**src/rtl/led_scan_mux.sv**
```systemverilog
// Scans eight active-low 7-segment digits onto one shared bus with ghost blanking, brightness and per-digit enables.
// Optional decimal-point path enabled by defining SCAN_DP_EN. All outputs are registered.
module led_scan_mux #(
   parameter int SCAN_DIV  = 16,
   parameter int BLANK_CYC = 2,
   parameter int CNT_W     = 16
) (
   input  logic        clk,
   input  logic        rst,
   input  logic [55:0] seg_in,
   input  logic [7:0]  digit_en,
   input  logic [2:0]  brightness,
   output logic [0:6]  seg_out,
   output logic [7:0]  an,
   output logic        frame_start
`ifdef SCAN_DP_EN
   ,
   input  logic [7:0]  dp_in,
   output logic        dp_out
`endif
);

   localparam int LW = CNT_W + 3;
   localparam logic [LW-1:0]    ACT_LEN = LW'(SCAN_DIV - BLANK_CYC);
   localparam logic [CNT_W-1:0] LAST    = CNT_W'(SCAN_DIV - 1);
   localparam logic [CNT_W-1:0] SNAP    = CNT_W'(BLANK_CYC - 1);

   typedef enum logic [1:0] {BLANK, LIT, OFF} state_t;

   state_t           state, state_nxt;
   logic [CNT_W-1:0] slot_cnt;
   logic [2:0]       digit_idx;
   logic [2:0]       b_lat;
   logic [6:0]       seg_lat;
   logic [2:0]       b_eff;
   logic [LW-1:0]    lit_len, lit_end, cnt_ext;
   logic             slot_last, lit_on, fs_nxt;
   logic [7:0]       an_nxt;
   logic [6:0]       seg_nxt;
`ifdef SCAN_DP_EN
   logic             dp_lat, dp_nxt;
`endif

   always_comb begin
      // brightness is latched on slot cycle 0, so use the live input in that cycle
      b_eff     = (slot_cnt == '0) ? brightness : b_lat;
      lit_len   = (ACT_LEN * (LW'(b_eff) + LW'(1))) >> 3;
      lit_end   = LW'(BLANK_CYC) + lit_len;
      cnt_ext   = LW'(slot_cnt) + LW'(1);
      slot_last = (slot_cnt == LAST);

      state_nxt = state;
      case (state)
         BLANK:   if (slot_cnt == SNAP) state_nxt = (lit_len != '0) ? LIT : OFF;
         LIT:     if (cnt_ext == lit_end) state_nxt = slot_last ? BLANK : OFF;
         OFF:     if (slot_last) state_nxt = BLANK;
         default: state_nxt = BLANK;
      endcase

      lit_on  = (state == LIT) && digit_en[digit_idx];
      an_nxt  = lit_on ? ~(8'h01 << digit_idx) : 8'hFF;
      seg_nxt = lit_on ? seg_lat : 7'h7F;
      fs_nxt  = (slot_cnt == '0) && (digit_idx == 3'd0);
`ifdef SCAN_DP_EN
      dp_nxt  = lit_on ? dp_lat : 1'b1;
`endif
   end

   always_ff @(posedge clk) begin
      if (rst) begin
         slot_cnt    <= '0;
         digit_idx   <= 3'd0;
         b_lat       <= 3'd0;
         seg_lat     <= 7'h7F;
         state       <= BLANK;
         an          <= 8'hFF;
         seg_out     <= 7'h7F;
         frame_start <= 1'b0;
`ifdef SCAN_DP_EN
         dp_lat      <= 1'b1;
         dp_out      <= 1'b1;
`endif
      end else begin
         slot_cnt <= slot_last ? '0 : slot_cnt + 1'b1;
         if (slot_last) digit_idx <= digit_idx + 3'd1;
         if (slot_cnt == '0) b_lat <= brightness;
         // snapshot on the last blank cycle so the lit window sees a stable pattern
         if (slot_cnt == SNAP) begin
            seg_lat <= seg_in[7*digit_idx +: 7];
`ifdef SCAN_DP_EN
            dp_lat  <= dp_in[digit_idx];
`endif
         end
         state       <= state_nxt;
         an          <= an_nxt;
         seg_out     <= seg_nxt;
         frame_start <= fs_nxt;
`ifdef SCAN_DP_EN
         dp_out      <= dp_nxt;
`endif
      end
   end

endmodule

```
**config.mk**
```make
export PLATFORM = asap7
export DESIGN_NAME = led_scan_mux
export DESIGN_NICKNAME = d
export VERILOG_FILES = /design/src/rtl/led_scan_mux.sv
export SDC_FILE = /design/constraint.sdc
export NUM_CORES = 1
export LEC_CHECK = 0
export BUFFER_PORTS_ARGS = -buffer_cell BUFx3_ASAP7_75t_R
export CAP_MARGIN = 20
export CORE_UTILIZATION = 25
export CORNER = TC
export CTS_BUF_LIST = BUFx8_ASAP7_75t_R
export DETAILED_ROUTE_END_ITERATION = 10
export GPL_ROUTABILITY_DRIVEN = 0
export GPL_TIMING_DRIVEN = 0
export PLACE_DENSITY_LB_ADDON = 0.25
export SYNTH_ARGS = -nofsm -noshare
export SYNTH_HDL_FRONTEND = slang
export SYNTH_SLANG_ARGS = --single-unit
```
**constraint.sdc**
```tcl
# times in ps, capacitances in fF
create_clock -name clk -period 530 [get_ports clk]
set_clock_uncertainty 15 [all_clocks]
set_input_delay 53 -clock clk [delete_from_list [all_inputs] [get_ports clk]]
set_output_delay 53 -clock clk [all_outputs]
set_load 10 [all_outputs]
```
==> results of run 1 <==
## metal layers
layer / global-route usage / part of all wire / up-vias
M1: - / - / 1262
M2: 0.125 / 0.41 / 1548
M3: 0.101 / 0.42 / 167
M4: 0.0203 / 0.078 / 71
M5: 0.0312 / 0.086 / 0
M6: 0 / 0 / 0
M7: 0 / 0 / -
## worst paths after layout
check                          startpoint                    end  slack [ps]  depth (start not counted)
setup reg to reg   slot_cnt[1]$_SDFF_PP0_  state[1]$_SDFFE_PP0P_          91                          9
hold / removal              brightness[1]    b_lat[1]$_SDFF_PP0_          28                          3
setup / recovery   slot_cnt[1]$_SDFF_PP0_  state[1]$_SDFFE_PP0P_          91                          9
hold reg to reg   seg_lat[2]$_SDFFE_PP1P_  seg_out[4]$_SDFF_PP1_          37                          1
## registers in the layout, summed over array words and instances, names as in the netlist
name	count
frame_start	1
state	2
slot_cnt	16
seg_out	7
seg_lat	7
digit_idx	3
b_lat	3
an	8
## kinds of logic (layout without fill, tap and decap cells)
logic type,after synthesis,in the layout,synth area share
AOI/OAI and AO/OA,69,69,0.193
buffers and inverters,48,140,0.0715
DFF,47,47,0.358
xor gates and xnor gates,12,12,0.0502
and+or+nand+nor,138,138,0.328
## final cells by class
cell class / instances / area, um^2
Fill cell: 724 / 100
Multi-Input combinational cell: 219 / 21.9
Sequential cell: 47 / 13.7
Timing Repair Buffer: 84 / 7.35
Tap cell: 90 / 2.62
Buffer: 17 / 1.39
Inverter: 31 / 1.36
Clock buffer: 5 / 0.875
Clock inverter: 3 / 0.233
## per-stage QoR
stage	hold slack [ps]	cells	power [uW]	util
after floorplan	36.6	314	149	-
after global placement	37.7	488	165	0.323
after detailed placement	37.6	488	165	0.323
after CTS	28.1	496	236	0.330
after global routing	28.4	496	241	0.330
final	28.1	496	233	0.330
## cells in the mapped netlist
master    number
DFFHQNx1      47
AND4x1        11
BUFx2         15
AND4x2         1
NOR3x1         1
BUFx6f         2
NAND2x1       23
OR3x1         21
OR5x1          1
AO221x1       16
OR4x2          1
AND2x2        30
INVx1         31
NAND3x1        1
AOI211x1       1
XOR2x2         5
AO21x1        38
XNOR2x2        7
NOR2x1        17
OA21x2         5
AOI21x1        4
OR2x2          5
AND3x1        20
OR4x1          6
OAI21x1        4
OA211x2        1
## worst reg2reg max path, stage delays in order, from the launching register on
cell,delay [ps]
DFFHQNx1,53
BUFx6f,24
OR4x1,55
OR3x1,48
OR4x1,55
OR4x2,60
OA21x2,24
OR5x1,46
OR3x1,34
AOI21x1,13
## cell usage in the layout (no fill, tap or decap), types with 6 or more instances in the layout
cell type,count
XNOR2x2,7
BUFx2,15
AO221x1,16
NAND2x1,23
OR3x1,21
DFFHQNx1,47
OR4x1,6
BUFx3,84
AND4x1,11
INVx1,31
NOR2x1,17
AND3x1,20
AND2x2,30
AO21x1,38
## power groups by stage
stage	sequential, uW	combinational (uW)	clock (uW)
2_1_floorplan	117	32.6	0
3_3_place_gp	117	48.0	0
3_5_place_dp	117	48.2	0
4_1_cts	113	48.4	74.6
5_1_grt	113	50.6	77.2
6_report	113	48.0	72.2
==> impl_metrics.py, run 1 <==
metrics = {
    "clocking": {
        "root_buffer": "BUFx8",
        "cts_setup_buffers": 0,
        "path_clk_slew_ps": 19,
        "clk_latency_ps": 50,
        "cts.sinks": 47,
        "ctsHoldBuffers": 0,
        "htree_levels": 2,
        "cts_buffer_depth": 2,
        "cts_resized": 0,
        "numCtsBuffers": 5,
        "cts_tree": "done",
    },
    "logic_synthesis": {
        "synth_area_um2": 38.3,
        "synth_largest_area_cell": "DFFHQNx1",
        "synth.yosys.seq_area_share": 0.358,
        "avgSynthCellArea_um2": 0.122,
        "ys_types": 26,
        "synth_nets": 383,
        "ys_ff_latch": 47,
        "synth.area.top_cells": "DFFHQNx1, AO21x1, AND2x2",
        "syn_inst": 314,
        "synth_warnings": 1,
        "synth_top_area_frac": 0.358,
    },
    "power_and_ir_drop": {
        "combPwrFrac": 0.206,
        "p_int_uw": 173,
        "p_sw_uw": 60.5,
        "sequentialPowerShare": 0.485,
        "p_clk_frac": 0.310,
        "power_density_nw_per_um2": 4720,
        "p_sw_frac": 0.259,
        "cellLeakagePower_uw": 0.0459,
        "vdd_drop_max_mv": 1.47,
    },
    "timing": {
        "fin_crit_ps": 439,
        "hold_viol_final": 0,
        "setup_viol": 0,
        "drv_slew": 0,
        "slew_headroom": 0.740,
        "max_freq_mhz": 2280,
        "post-route-period-util": 0.829,
        "rsz0062_at_grt": "no",
        "worst_slack_ps": 90.8,
        "tns_ps": 0,
        "tightest_slew_ps": 83.3,
    },
    "global_route": {
        "grt_pass1_wl_um": 1490,
        "track_usage": 0.0562,
        "grt-ovfl-total": 0,
        "grt_pass1_vias": 2977,
        "grt_start_max_net_pins": 16,
    },
    "cells_and_area": {
        "final_nets": 474,
        "area.growth.synth_to_final_pct": 28.9,
        "antenna_cells": 0,
        "final_cell_area_um2": 49.4,
        "drive_above_1_share": 0.404,
    },
    "die": {
        "fp-row-count": 45,
        "start_util": 0.256,
        "core_area_um2": 150,
        "die_w_um": 14.4,
        "dieHeight_um": 14.4,
        "dieArea_um2": 207,
        "ios": 85,
    },
    "worst_setup_path": {
        "cp_num_buf_inv": 1,
        "startpoint_type": "register",
        "path_cells": "BUFx6f > OR4x1 > OR3x1 > OR4x1 > OR4x2 > OA21x2 > OR5x1 > OR3x1 > AOI21x1",
        "crit_slowest_cell": "OR4x2",
        "critPathTopFamily": "simple AND/OR/NAND/NOR gates",
        "max_stage_delay_ps": 60,
        "endpoint_kind": "register",
        "path_class": "register to register",
        "crit_required_ps": 552,
        "worst-endpoint-arrival_ps": 461,
        "worst-path-max-fanout": 8,
    },
    "placed_design": {
        "portBuffers": 84,
        "dpl_worst_slack_ps": 87.6,
        "placed_area_um2": 48.3,
        "place_hpwl_um": 766,
    },
    "drt": {
        "wl_m2_um": 388,
        "drt_iter0_markers": 75,
        "totalWireLength_um": 940,
        "dr_wl_m4_um": 73,
        "via_count": 3048,
        "m3WireLength_um": 397,
        "antenna_left": 0,
        "drt-wirelength-per-cell_um": 1.90,
        "firstDrtPassIters": 4,
        "drc": 0,
        "routed_via_density": 6.15,
    },
    "outcome": {
        "outcome": "complete, no violations",
    },
    "min_path": {
        "hold_class": "input pin to register",
    },
    "flow_run": {
        "maxCapViolCount": 0,
    },
}
No activity file was read; power rests on OpenSTA's default activity.
==> run 2, diff against run 1 <==
--- a/config.mk
+++ b/config.mk
@@ -5,6 +5,7 @@
 export SDC_FILE = /design/constraint.sdc
 export NUM_CORES = 1
 export LEC_CHECK = 0
+export ABC_AREA = 1
 export BUFFER_PORTS_ARGS = -buffer_cell BUFx3_ASAP7_75t_R
 export CAP_MARGIN = 20
 export CORE_UTILIZATION = 25
==> constraint.sdc (replaced) <==
# times in ps, capacitances in fF
create_clock -name clk -period 370 [get_ports clk]
set_clock_uncertainty 15 [all_clocks]
set_input_delay 37 -clock clk [delete_from_list [all_inputs] [get_ports clk]]
set_output_delay 37 -clock clk [all_outputs]
set_load 10 [all_outputs]
==> run 2 against run 1 <==
Flip-flop and latch count stayed put. Die area is 5.9% higher. Critical path depth up 4. Clock power rose by 50%. Highest routed layer unchanged. Non-clock buffer count is 9 higher. Sequential power rose by 44%. Power is 53% higher. Synthesized cell count increased by 5.7%.
==> impl_metrics.py, run 2 <==
metrics = {
    "clocking": {
        "numCtsBuffers": 5,
        "path_clk_slew_ps": 19,
        "cts_tree": "done",
        "cts.sinks": 47,
        "htree_levels": 2,
        "root_buffer": "BUFx8",
        "clk_latency_ps": 50,
        "cts_buffer_depth": 2,
    },
    "logic_synthesis": {
        "synth-async-reset-ratio": 0,
        "synthTopCellsByCount": "INVx1, DFFHQNx1, NOR2x1",
        "synth.yosys.seq_area_share": 0.335,
        "ys_types": 27,
        "synth_nets": 401,
        "synth_top_area_frac": 0.335,
        "yosysMostFrequentCell": "INVx1",
        "synth_area_um2": 40.9,
        "synth_largest_area_cell": "DFFHQNx1",
        "synthFlopType": "DFFHQNx1",
        "syn_inst": 332,
        "synth_warnings": 1,
        "avgSynthCellArea_um2": 0.123,
        "ys_ff_latch": 47,
        "synth.area.top_cells": "DFFHQNx1, AO22x1, NOR2x1",
    },
    "global_route": {
        "grt_pass1_wl_um": 1440,
        "m4_usage": 0.0144,
        "m3_usage": 0.0959,
        "track_usage": 0.0523,
        "gr-usage-m2": 0.114,
        "grt_start_max_net_pins": 17,
        "grt_pass1_vias": 3119,
        "grt-busiest-layer": "M2",
        "grt-ovfl-total": 0,
    },
    "die": {
        "dieArea_um2": 219,
        "start_util": 0.253,
        "core_area_um2": 162,
        "dieHeight_um": 14.8,
        "fp-row-count": 47,
        "ios": 85,
        "die_w_um": 14.8,
    },
    "drt": {
        "routed_via_density": 5.73,
        "drt-wirelength-per-cell_um": 1.69,
        "antenna_left": 0,
        "drc": 0,
        "totalWireLength_um": 901,
        "drt_iter0_markers": 68,
        "firstDrtPassIters": 4,
        "via_count": 3061,
    },
    "min_path": {
        "hold_class": "input pin to register",
    },
    "worst_setup_path": {
        "endpoint_kind": "register",
        "crit_required_ps": 391,
        "worst-endpoint-arrival_ps": 378,
        "startpoint_type": "register",
        "path_class": "register to register",
        "worst-path-max-fanout": 6,
    },
    "cells_and_area": {
        "final_nets": 508,
        "largest_reg_flops": 16,
        "regMostFlops": "slot_cnt",
        "final_cell_mix": "BUFx3, INVx1, DFFHQNx1",
        "area.growth.synth_to_final_pct": 31.0,
        "drive_above_1_share": 0.402,
        "antenna_cells": 0,
        "largest_registers": "slot_cnt x16, an x8",
        "final_common_cell": "BUFx3",
    },
    "timing": {
        "fin_crit_ps": 357,
        "tightest_slew_ps": 105,
        "slew_headroom": 0.672,
        "post-route-period-util": 0.964,
        "hold_viol_final": 0,
        "max_freq_mhz": 2800,
        "worst_slack_ps": 13.4,
        "rsz0062_at_grt": "no",
        "drv_slew": 0,
        "setup_viol": 0,
    },
    "outcome": {
        "outcome": "complete, no violations",
    },
    "power_and_ir_drop": {
        "cellLeakagePower_uw": 0.0499,
        "vdd_drop_max_mv": 1.83,
        "power_uw": 358,
        "power_density_nw_per_um2": 6670,
    },
    "placed_design": {
        "portBuffers": 83,
        "dpl_worst_slack_ps": -5.31,
        "place_hpwl_um": 744,
    },
    "flow_run": {
        "maxCapViolCount": 0,
    },
}
==> run 2: through the flow <==
stage	cells	TNS [ps]	instance area, um^2	hold slack, ps	util
CTS	519	0	52.3	1.16	0.323
global route	534	0	53.6	3.95	0.332
finish	534	0	53.6	1.27	0.332
global placement	509	-5.06	50.9	35.7	0.315
detailed placement	509	-5.31	50.9	35.9	0.315
floorplan	332	0	40.9	34.5	-
==> run 2: worst paths after layout <==
| kind | start | to | slack (ps) | cells after the start |
|---|---|---|---|---|
| setup reg to reg | slot_cnt[12]$_SDFF_PP0_ | state[1]$_SDFFE_PP0P_ | 13 | 13 |
| setup / recovery | slot_cnt[12]$_SDFF_PP0_ | state[1]$_SDFFE_PP0P_ | 13 | 13 |
| hold / removal | brightness[2] | b_lat[2]$_SDFF_PP0_ | 1 | 3 |
| hold reg to reg | seg_lat[5]$_SDFFE_PP1P_ | seg_out[1]$_SDFF_PP1_ | 33 | 1 |
==> run 2: logic make-up after synthesis <==
group                     Yosys count  share of synthesized area
and+or+nand+nor                   115                      0.279
DFF                                47                      0.335
xor gates and xnor gates           13                     0.0509
buffers and inverters              64                     0.0787
AOI/OAI and AO/OA                  93                      0.257
==> run 2: repair_timing <==
| action | CTS | global route |
|---|---|---|
| pin swaps | 0 | 4 |
| setup endpoints to repair | 1 | 6 |
| resized for setup | 2 | 1 |
| hold buffers | 0 | 0 |
| setup buffers | 2 | 15 |
==> run 2: cell type report <==
type / count / area [um^2]
Buffer: 10 / 0.802
Sequential cell: 47 / 13.7
Clock inverter: 3 / 0.292
Tap cell: 94 / 2.74
Fill cell: 790 / 108
Inverter: 54 / 2.43
Timing Repair Buffer: 100 / 8.75
Multi-Input combinational cell: 221 / 24.0
Clock buffer: 5 / 0.875
==> run 2: critical path, stage by stage, from the launching register on <==
cell	delay [ps]
DFFHQNx2	75
NAND2x2	23
NOR2x2	17
NAND2x2	23
INVx3	14
NAND2x2	24
OAI21x1	26
XOR2x2	40
OAI21x1	11
NOR2x1	14
NAND2x1	11
OAI21x1	21
NAND3x1	13
AOI21x1	13
==> run 2: report_power, final <==
part	internal (uW)	total, uW	switching (uW)
clock network	50.9	108	57.1
registers	159	163	4.46
logic	44.3	86.7	42.3
total	254	358	104
==> run 2: metal layers <==
layer | wire, um | vias to the layer above
M4 | 50 | 65
M2 | 359 | 1544
M7 | 0 | -
M6 | 0 | 0
M3 | 412 | 141
M5 | 79 | 0
M1 | - | 1311
